[config.mk]
export PLATFORM = ihp-sg13g2
export DESIGN_NAME = cmd_decoder
export DESIGN_NICKNAME = d
export VERILOG_FILES = /design/src/rtl/cmd_decoder.sv
export SDC_FILE = /design/constraint.sdc
export NUM_CORES = 1
export LEC_CHECK = 0
export BUFFER_PORTS_ARGS = -buffer_cell sg13g2_buf_2
export CAP_MARGIN = 20
export CORE_MARGIN = 20
export CORE_UTILIZATION = 50
export CTS_BUF_LIST = sg13g2_buf_8
export DETAILED_ROUTE_END_ITERATION = 16
export PLACE_DENSITY = 0.8
export SKIP_LAST_GASP = 1
export SYNTH_ARGS = -nofsm -noshare
export SYNTH_HDL_FRONTEND = slang
export SYNTH_SLANG_ARGS = --single-unit
[constraint.sdc]
create_clock -name clk -period 1.3 [get_ports clk]
set_input_delay 0.13 -clock clk [delete_from_list [all_inputs] [get_ports clk]]
set_output_delay 0.13 -clock clk [all_outputs]
set_load 0.02 [all_outputs]
[src/rtl/cmd_decoder.sv]
// Byte-stream command decoder: pops commands from an RX FIFO, drives a settings register file,
// trigger pulses, a readback word and a soft reset. Define CMD_TIMEOUT_EN to abort stalled payloads.
module cmd_decoder #(
    parameter int unsigned NUM_REGS  = 4,
    parameter int unsigned NUM_TRIG  = 4,
    parameter int unsigned PULSE_LEN = 2,
    parameter int unsigned TIMEOUT   = 1024
) (
    input  logic                    clk,
    input  logic                    rst_n,
    input  logic [7:0]              rx_rdata,
    input  logic                    rx_rempty,
    output logic                    rx_rinc,
    input  logic                    src_busy,
    output logic [NUM_TRIG-1:0]     trig,
    input  logic [NUM_TRIG-1:0]     trig_busy,
    output logic [NUM_REGS*8-1:0]   regs,
    output logic [15:0]             rd_data,
    output logic                    rd_avail,
    input  logic                    rd_accept,
    output logic                    soft_rst,
    output logic [7:0]              err_count
);

    localparam int unsigned AW = (NUM_REGS > 1) ? $clog2(NUM_REGS) : 1;
    localparam int unsigned CW = (NUM_TRIG > 1) ? $clog2(NUM_TRIG) : 1;
    localparam logic [7:0]  CMD_SRST = 8'hFF;
    localparam logic [7:0]  CMD_WR   = 8'h40;
    localparam logic [7:0]  CMD_RD   = 8'h80;

    typedef enum logic [2:0] {
        IDLE, PAYLOAD, EXEC, TRIG_WAIT, TRIG_PULSE, RD_WAIT, SOFT_RST
    } state_t;

    state_t                 state_q, state_d;
    logic                   is_wr_q, is_wr_d;
    logic                   have_addr_q, have_addr_d;
    logic [7:0]             addr_q, addr_d;
    logic [7:0]             wdata_q, wdata_d;
    logic [5:0]             ch_q, ch_d;
    logic [7:0]             pulse_q, pulse_d;
    logic [NUM_TRIG-1:0]    trig_d;
    logic                   rinc_d;
    logic [15:0]            rd_data_d;
    logic                   rd_avail_d;
    logic                   soft_rst_d;
    logic                   err_inc;
    logic                   reg_we;
    logic                   reg_clr;
    logic                   pop;
    logic                   addr_ok;
    logic                   ch_ok;
    logic [AW-1:0]          addr_idx;
    logic [CW-1:0]          ch_idx;
    logic [7:0]             reg_q [NUM_REGS];

    // A pop needs a non-empty, idle source and no pop still in flight
    assign pop      = !rx_rempty && !src_busy && !rx_rinc &&
                      (state_q == IDLE || state_q == PAYLOAD);
    assign addr_ok  = 32'(addr_q) < NUM_REGS;
    assign ch_ok    = 32'(rx_rdata[5:0]) < NUM_TRIG;
    assign addr_idx = addr_q[AW-1:0];
    assign ch_idx   = ch_q[CW-1:0];

    for (genvar k = 0; k < int'(NUM_REGS); k++) begin : g_flat
        assign regs[8*k +: 8] = reg_q[k];
    end

`ifdef CMD_TIMEOUT_EN
    localparam int unsigned TMW = $clog2(TIMEOUT + 1);
    logic [TMW-1:0] tmo_q;
    logic           tmo_hit;
    assign tmo_hit = (tmo_q == TMW'(TIMEOUT - 1));

    always_ff @(posedge clk) begin
        if (!rst_n || state_q != PAYLOAD || pop) tmo_q <= '0;
        else                                     tmo_q <= tmo_q + TMW'(1);
    end
`endif

    always_comb begin
        state_d     = state_q;
        is_wr_d     = is_wr_q;
        have_addr_d = have_addr_q;
        addr_d      = addr_q;
        wdata_d     = wdata_q;
        ch_d        = ch_q;
        pulse_d     = pulse_q;
        trig_d      = trig;
        rinc_d      = pop;
        rd_data_d   = rd_data;
        rd_avail_d  = rd_avail;
        soft_rst_d  = 1'b0;
        err_inc     = 1'b0;
        reg_we      = 1'b0;
        reg_clr     = 1'b0;
        case (state_q)
            IDLE: begin
                if (pop) begin
                    if (rx_rdata == CMD_SRST) begin
                        state_d = SOFT_RST;
                    end else if (rx_rdata[7:6] == 2'b00) begin
                        if (ch_ok) begin
                            ch_d    = rx_rdata[5:0];
                            state_d = TRIG_WAIT;
                        end else begin
                            err_inc = 1'b1;
                        end
                    end else if (rx_rdata == CMD_WR || rx_rdata == CMD_RD) begin
                        is_wr_d     = (rx_rdata == CMD_WR);
                        have_addr_d = 1'b0;
                        state_d     = PAYLOAD;
                    end else begin
                        err_inc = 1'b1;
                    end
                end
            end
            PAYLOAD: begin
                if (pop) begin
                    if (!have_addr_q) begin
                        addr_d      = rx_rdata;
                        have_addr_d = 1'b1;
                        if (!is_wr_q) state_d = EXEC;
                    end else begin
                        wdata_d = rx_rdata;
                        state_d = EXEC;
                    end
                end
`ifdef CMD_TIMEOUT_EN
                else if (tmo_hit) begin
                    err_inc = 1'b1;
                    state_d = IDLE;
                end
`endif
            end
            EXEC: begin
                state_d = IDLE;
                if (!addr_ok) begin
                    err_inc = 1'b1;
                end else if (is_wr_q) begin
                    reg_we = 1'b1;
                end else begin
                    rd_data_d  = {addr_q, reg_q[addr_idx]};
                    rd_avail_d = 1'b1;
                    state_d    = RD_WAIT;
                end
            end
            TRIG_WAIT: begin
                if (!trig_busy[ch_idx]) begin
                    trig_d  = NUM_TRIG'(1) << ch_idx;
                    pulse_d = 8'(PULSE_LEN - 1);
                    state_d = TRIG_PULSE;
                end
            end
            TRIG_PULSE: begin
                if (pulse_q == 8'd0) begin
                    trig_d  = '0;
                    state_d = IDLE;
                end else begin
                    pulse_d = pulse_q - 8'd1;
                end
            end
            RD_WAIT: begin
                if (rd_accept) begin
                    rd_avail_d = 1'b0;
                    state_d    = IDLE;
                end
            end
            SOFT_RST: begin
                soft_rst_d = 1'b1;
                reg_clr    = 1'b1;
                state_d    = IDLE;
            end
            default: state_d = IDLE;
        endcase
    end

    always_ff @(posedge clk) begin
        if (!rst_n) begin
            state_q     <= IDLE;
            is_wr_q     <= 1'b0;
            have_addr_q <= 1'b0;
            addr_q      <= '0;
            wdata_q     <= '0;
            ch_q        <= '0;
            pulse_q     <= '0;
            trig        <= '0;
            rx_rinc     <= 1'b0;
            rd_data     <= '0;
            rd_avail    <= 1'b0;
            soft_rst    <= 1'b0;
            err_count   <= '0;
            for (int unsigned i = 0; i < NUM_REGS; i++) reg_q[i] <= '0;
        end else begin
            state_q     <= state_d;
            is_wr_q     <= is_wr_d;
            have_addr_q <= have_addr_d;
            addr_q      <= addr_d;
            wdata_q     <= wdata_d;
            ch_q        <= ch_d;
            pulse_q     <= pulse_d;
            trig        <= trig_d;
            rx_rinc     <= rinc_d;
            rd_data     <= rd_data_d;
            rd_avail    <= rd_avail_d;
            soft_rst    <= soft_rst_d;
            if (err_inc && err_count != 8'hFF) err_count <= err_count + 8'd1;
            if (reg_clr) begin
                for (int unsigned i = 0; i < NUM_REGS; i++) reg_q[i] <= '0;
            end else if (reg_we) begin
                reg_q[addr_idx] <= wdata_q;
            end
        end
    end

endmodule

---- Yosys cells after proc, flatten, opt, wreduce, memory -nomap -nowiden ----
Memory sizes are Yosys's and may differ from the RTL's. A register that Yosys moved wholly into a read port is not among the register bits.
Cells that the tools add are included.
storage, ports and cells
  memories kept ........................... 1
  latch bits .............................. 0
  bits of input ports ..................... 17
  bits in read-only memories .............. 0
  bits in registers ....................... 62
  RAM bits ................................ 32
memory list
  name   words  bits a word  rd ports  clocked after Yosys merged registers in  write ports  RTL line  source
  reg_q  4      8            5         1                                        4            55        logic [7:0] reg_q [NUM_REGS];
cells by class
  multiplexer cells ....................... 58
  equality and inequality tests ........... 24
  reduce and logical (&&, ||, !) cells .... 27
  bitwise operators ....................... 8
  add/subtract/negate cells ............... 2
  divide/modulo/power cells ............... 0
  multipliers ............................. 0
  magnitude comparators ................... 3
  shift-type cells ........................ 1
operator list
  cell                   number
  $mux W8                7
  $mux W3                13
  $mux W1                28
  $ne A2 B2 Y1 const B   10
  $pmux W3 S6            1
  $eq A8 B8 Y1 const B   2
  $pmux W8 S2            1
  $reduce_and A3 Y1      5
  $reduce_and A5 Y1      2
  $eq A3 B3 Y1 const B   3
  $add A8 B1 Y8 const B  1
  $eq A8 B7 Y1 const B   1
  $logic_not A8 Y1       1
  $lt A8 B3 Y1 const B   1
  $mux W4                2
  $ne A8 B8 Y1 const B   1
  $pmux W4 S2            1
  $reduce_and A8 Y1      1
  $reduce_or A8 Y1       1
  $sub A8 B1 Y8 const B  1
  $eq A3 B2 Y1 const B   2
  $lt A6 B3 Y1 const B   1
  $pmux W1 S2            3
  $reduce_and A6 Y1      1
  18 further kinds       33

---- Longest topological paths before layout ----
  word-level depth ........................ 9
  mapped depth ............................ 9

---- Least setup slack after synthesis ----
No wires, ideal clock.
  path kind ............................... register -> register
  from .................................... reg addr_q[2]
  to ...................................... mem reg_q[1][5]
  cell stages (with the launch flop) ...... 9
  path slack .............................. 101 ps
  clock period less this slack ............ 1,199 ps
  data required time ...................... 1,173 ps
  arrival ................................. 1,072 ps
  setup time .............................. 127 ps
  path through ............................ dfrbpq_1 -> nor4_2 -> nand4_1 -> nor3_2 -> nor2b_2 -> buf_8 -> buf_16 -> nand2_2 -> o21ai_1
RTL lines
  what                      RTL line  source
  start: declaration        38        logic [7:0] addr_q, addr_d;
  start signal: assignment  198       addr_q <= addr_d;
  end: declaration          55

==> impl_metrics.py <==
metrics = {
    "timing": {
        "max_freq_ghz": 0.783,
        "slew_viol_final": 0,
        "skew_ps": 3.44,
        "rsz0062_at_grt": "true",
        "period_minus_slack_ps": 1280,
        "max_slew_margin": 0.898,
        "hold_ws_ps": 141,
        "finalSetupViolCount": 0,
        "post-route-period-util": 0.982,
        "tightest_slew_ps": 256,
        "worst_slack_ps": 23.2,
        "final_hold_viol_count": 0,
        "drv_fanout": 1,
    },
    "clock_tree": {
        "cts_tree": "built",
        "clock_path_buffers": 2,
        "cts_root_buf": "buf_8",
        "clk_latency_ps": 230,
        "cts_sinks": 94,
        "htree_levels": 4,
        "clkTransAtPathRegs_ps": 30,
        "numCtsBuffers": 17,
    },
    "grt": {
        "grt_antenna_before_repair": 0,
        "grt_max_degree": 17,
        "grt_pass1_wl_um": 25200,
        "track_usage": 0.0758,
        "grt_pass1_vias": 3861,
        "overflow": 0,
    },
    "setup_path": {
        "critPathCaptureType": "register",
        "worst-path-max-fanout": 6,
        "critPathSlowestCell": "nor2b_2",
        "max_stage_delay_ps": 220,
        "critPathKind": "reg2reg",
        "r2r_end": "reg_q[1][6]$_SDFFCE_PN0P_",
        "r2r-start": "addr_q[5]$_SDFFE_PN0P_",
        "cp.required_ps": 1390,
        "worstPathArrival_ps": 1370,
        "reg2reg_depth": 8,
        "startpoint_type": "register",
        "path_cells": "nor4_2 -> nand4_1 -> buf_2 -> nor3_2 -> nor2b_2 -> buf_8 -> nand2_2 -> o21ai_1",
        "reg2reg_slack_ps": 20,
    },
    "cells_and_area": {
        "fin_area_um2": 10600,
        "fin_nets": 712,
        "n_antenna_cell": 0,
        "layout-drive-gt1-share": 0.213,
        "final_util": 0.628,
        "syn_to_final_growth_pct": 22.1,
        "fill_cells": 855,
        "stdcell_count": 695,
    },
    "pwr": {
        "clkPwrFrac": 0.287,
        "swShare": 0.143,
        "intPower_mw": 4.95,
        "ir_worst_vdd_mv": 4.90,
        "power.density_nw_per_um2": 544,
        "power_frac_comb": 0.032,
        "sequentialPowerShare": 0.681,
        "p_leak_nw": 453,
        "switching_power_mw": 0.827,
    },
    "floorplanning": {
        "ios": 80,
        "die_y_um": 172,
        "row_count": 34,
        "coreArea_um2": 16900,
        "initial_core_util": 0.515,
        "dieArea_um2": 29600,
        "die_w_um": 172,
        "tap_cells": 0,
    },
    "outcome": {
        "failed_checks": "max-fanout violations",
        "outcome": "finished, violations left",
    },
    "synthesis": {
        "synth_area_um2": 8700,
        "yosys.area.top_type": "dfrbpq_1",
        "synth.distinct_cells": 37,
        "ys_seq_area_frac": 0.529,
        "yosys-top-cells-count": "94 x dfrbpq_1, 82 x nand2_1, 49 x o21ai_1",
        "synth_most_common_cell": "dfrbpq_1",
        "ys.warnings.count": 1,
        "yosys-top-cells-area": "dfrbpq_1 53%, nand2_1 6.8%, o21ai_1 5.1%, mux2_1 4.4%, mux4_1 3.9%",
        "synth_cells": 484,
        "synth_flop_cell": "dfrbpq_1",
        "synth_top_area_share": 0.529,
        "ys_ff_latch": 94,
        "synth_area_per_cell_um2": 18.0,
    },
    "route": {
        "drc": 0,
        "wl_per_cell_um": 23.3,
        "wl_metal2_um": 9270,
        "wl_um": 16200,
        "drtIter0Drc": 157,
        "via_per_inst": 5.49,
        "wl_metal3_um": 6520,
        "detail-route-antenna-nets": 0,
        "dr.pass1.iters": 4,
        "vias": 3818,
        "wl_metal4_um": 415,
    },
    "flow_run": {
        "drv_cap": 0,
    },
    "placement": {
        "port_buffers": 79,
        "gp_congestion": 0.507,
        "dp_cells": 674,
        "place_area_um2": 10100,
        "dp_hpwl_um": 12900,
        "dp_slack_ps": -5.94,
    },
    "min_path": {
        "worstHoldEndpoint": "is_wr_q$_SDFFE_PN0P_",
        "holdCritStartpoint": "rst_n",
        "holdPathStages": 3,
        "hp-class": "in2reg",
    },
}
## per-layer routing
metal | up-vias | track usage | part of all wire
Metal4 | 0 | 0 | 0.026
Metal1 | 2058 | - | -
Metal5 | - | 0 | 0
Metal2 | 1680 | 0.207 | 0.57
Metal3 | 80 | 0.108 | 0.40
## worst max-delay path by stage
stage | start | to | slack, ps | cells past startpoint
after detailed placement | rx_rempty | err_count[0]$_SDFFE_PN0P_ | -6 | 8
after CTS | state_q[0]$_SDFFE_PN0P_ | err_count[0]$_SDFFE_PN0P_ | 0.07 | 7
after global placement | rx_rempty | err_count[0]$_SDFFE_PN0P_ | 50 | 8
final | addr_q[5]$_SDFFE_PN0P_ | reg_q[1][6]$_SDFFCE_PN0P_ | 20 | 8
after floorplan | addr_q[2]$_SDFFE_PN0P_ | reg_q[1][5]$_SDFFCE_PN0P_ | 100 | 8
after global routing | addr_q[5]$_SDFFE_PN0P_ | reg_q[1][5]$_SDFFCE_PN0P_ | -60 | 8
## flip-flops by register name (all words and copies together) (netlist names)
| register | flops |
|---|---|
| trig | 4 |
| soft_rst | 1 |
| reg_q | 32 |
| rx_rinc | 1 |
| is_wr_q | 1 |
| err_count | 8 |
| have_addr_q | 1 |
| rd_avail | 1 |
| wdata_q | 8 |
| addr_q | 8 |
| pulse_q | 8 |
| state_q | 3 |
| rd_data | 16 |
| ch_q | 2 |
## power groups by stage
stage          registers, mW  logic [mW]  clock network, mW
2_1_floorplan           3.97       0.115                  0
3_3_place_gp            3.97       0.173                  0
3_5_place_dp            3.97       0.177                  0
4_1_cts                 3.93       0.177               1.69
5_1_grt                 3.93       0.206               1.80
6_report                3.93       0.184               1.66
## per-stage QoR
| stage | power, mW | setup TNS [ps] |
|---|---|---|
| after global placement | 4.14 | 0 |
| after global routing | 5.93 | -337 |
| after detailed placement | 4.15 | -5.94 |
| final | 5.77 | 0 |
| after CTS | 5.80 | 0 |
| after floorplan | 4.09 | 0 |
## logic make-up (layout without fill, tap and decap cells)
logic type | Yosys count | after routing | synth area share
XOR/XNOR | 1 | 1 | 0.00167
AO/OA/AOI/OAI | 92 | 92 | 0.100
other | 1 | 94 | 0.000834
AND/OR/NAND/NOR | 214 | 214 | 0.218
multiplexers | 31 | 31 | 0.0855
flip-flops | 94 | 94 | 0.529
buffers and inverters | 51 | 169 | 0.0642
## critical path, delay by kind of cell, from the launching register on
kind / cells / cell delay, ps
buf+inv: 2 / 250
compound gates: 1 / 50
simple gates: 5 / 650
flops: 1 / 190
## repair_timing
item	4_1_cts	5_1_grt
hold buffers	0	0
resized for setup	0	31
setup endpoints to repair	0	38
setup buffers	0	2
## area by class of cell
| type | instances | area [µm²] | area share |
|---|---|---|---|
| Timing Repair Buffer | 132 | 1240 | 0.117 |
| Sequential cell | 94 | 4610 | 0.434 |
| Multi-Input combinational cell | 338 | 3570 | 0.337 |
| Tie cell | 94 | 682 | 0.0642 |
| Clock buffer | 17 | 401 | 0.0378 |
| Inverter | 18 | 98.0 | 0.00922 |
| Clock inverter | 2 | 10.9 | 0.00102 |
## cell usage in the layout (no fill, tap or decap)
cell	Yosys	routed
a21o_1	1	1
a21oi_1	31	31
a21oi_2	2	2
a221oi_1	2	2
a22oi_1	7	7
and2_1	35	34
and2_2	0	1
and3_1	3	3
and4_1	4	4
buf_1	11	35
buf_2	10	87
buf_4	4	4
buf_8	6	23
dfrbpq_1	94	90
dfrbpq_2	0	4
inv_1	18	20
mux2_1	21	21
mux2_2	1	1
mux4_1	9	9
nand2_1	82	76
nand2_2	3	9
nand2b_1	5	4
nand2b_2	0	1
nand3_1	16	16
nand3b_1	3	3
nand4_1	3	3
nor2_1	27	25
nor2_2	3	5
nor2b_1	5	5
nor2b_2	2	2
nor3_1	6	5
nor3_2	4	5
nor4_2	3	3
o21ai_1	49	49
or2_1	5	4
or2_2	0	1
or3_1	4	4
or4_1	1	1
tiehi	1	94
xor2_1	1	1
(Power assumes the default switching activity.)
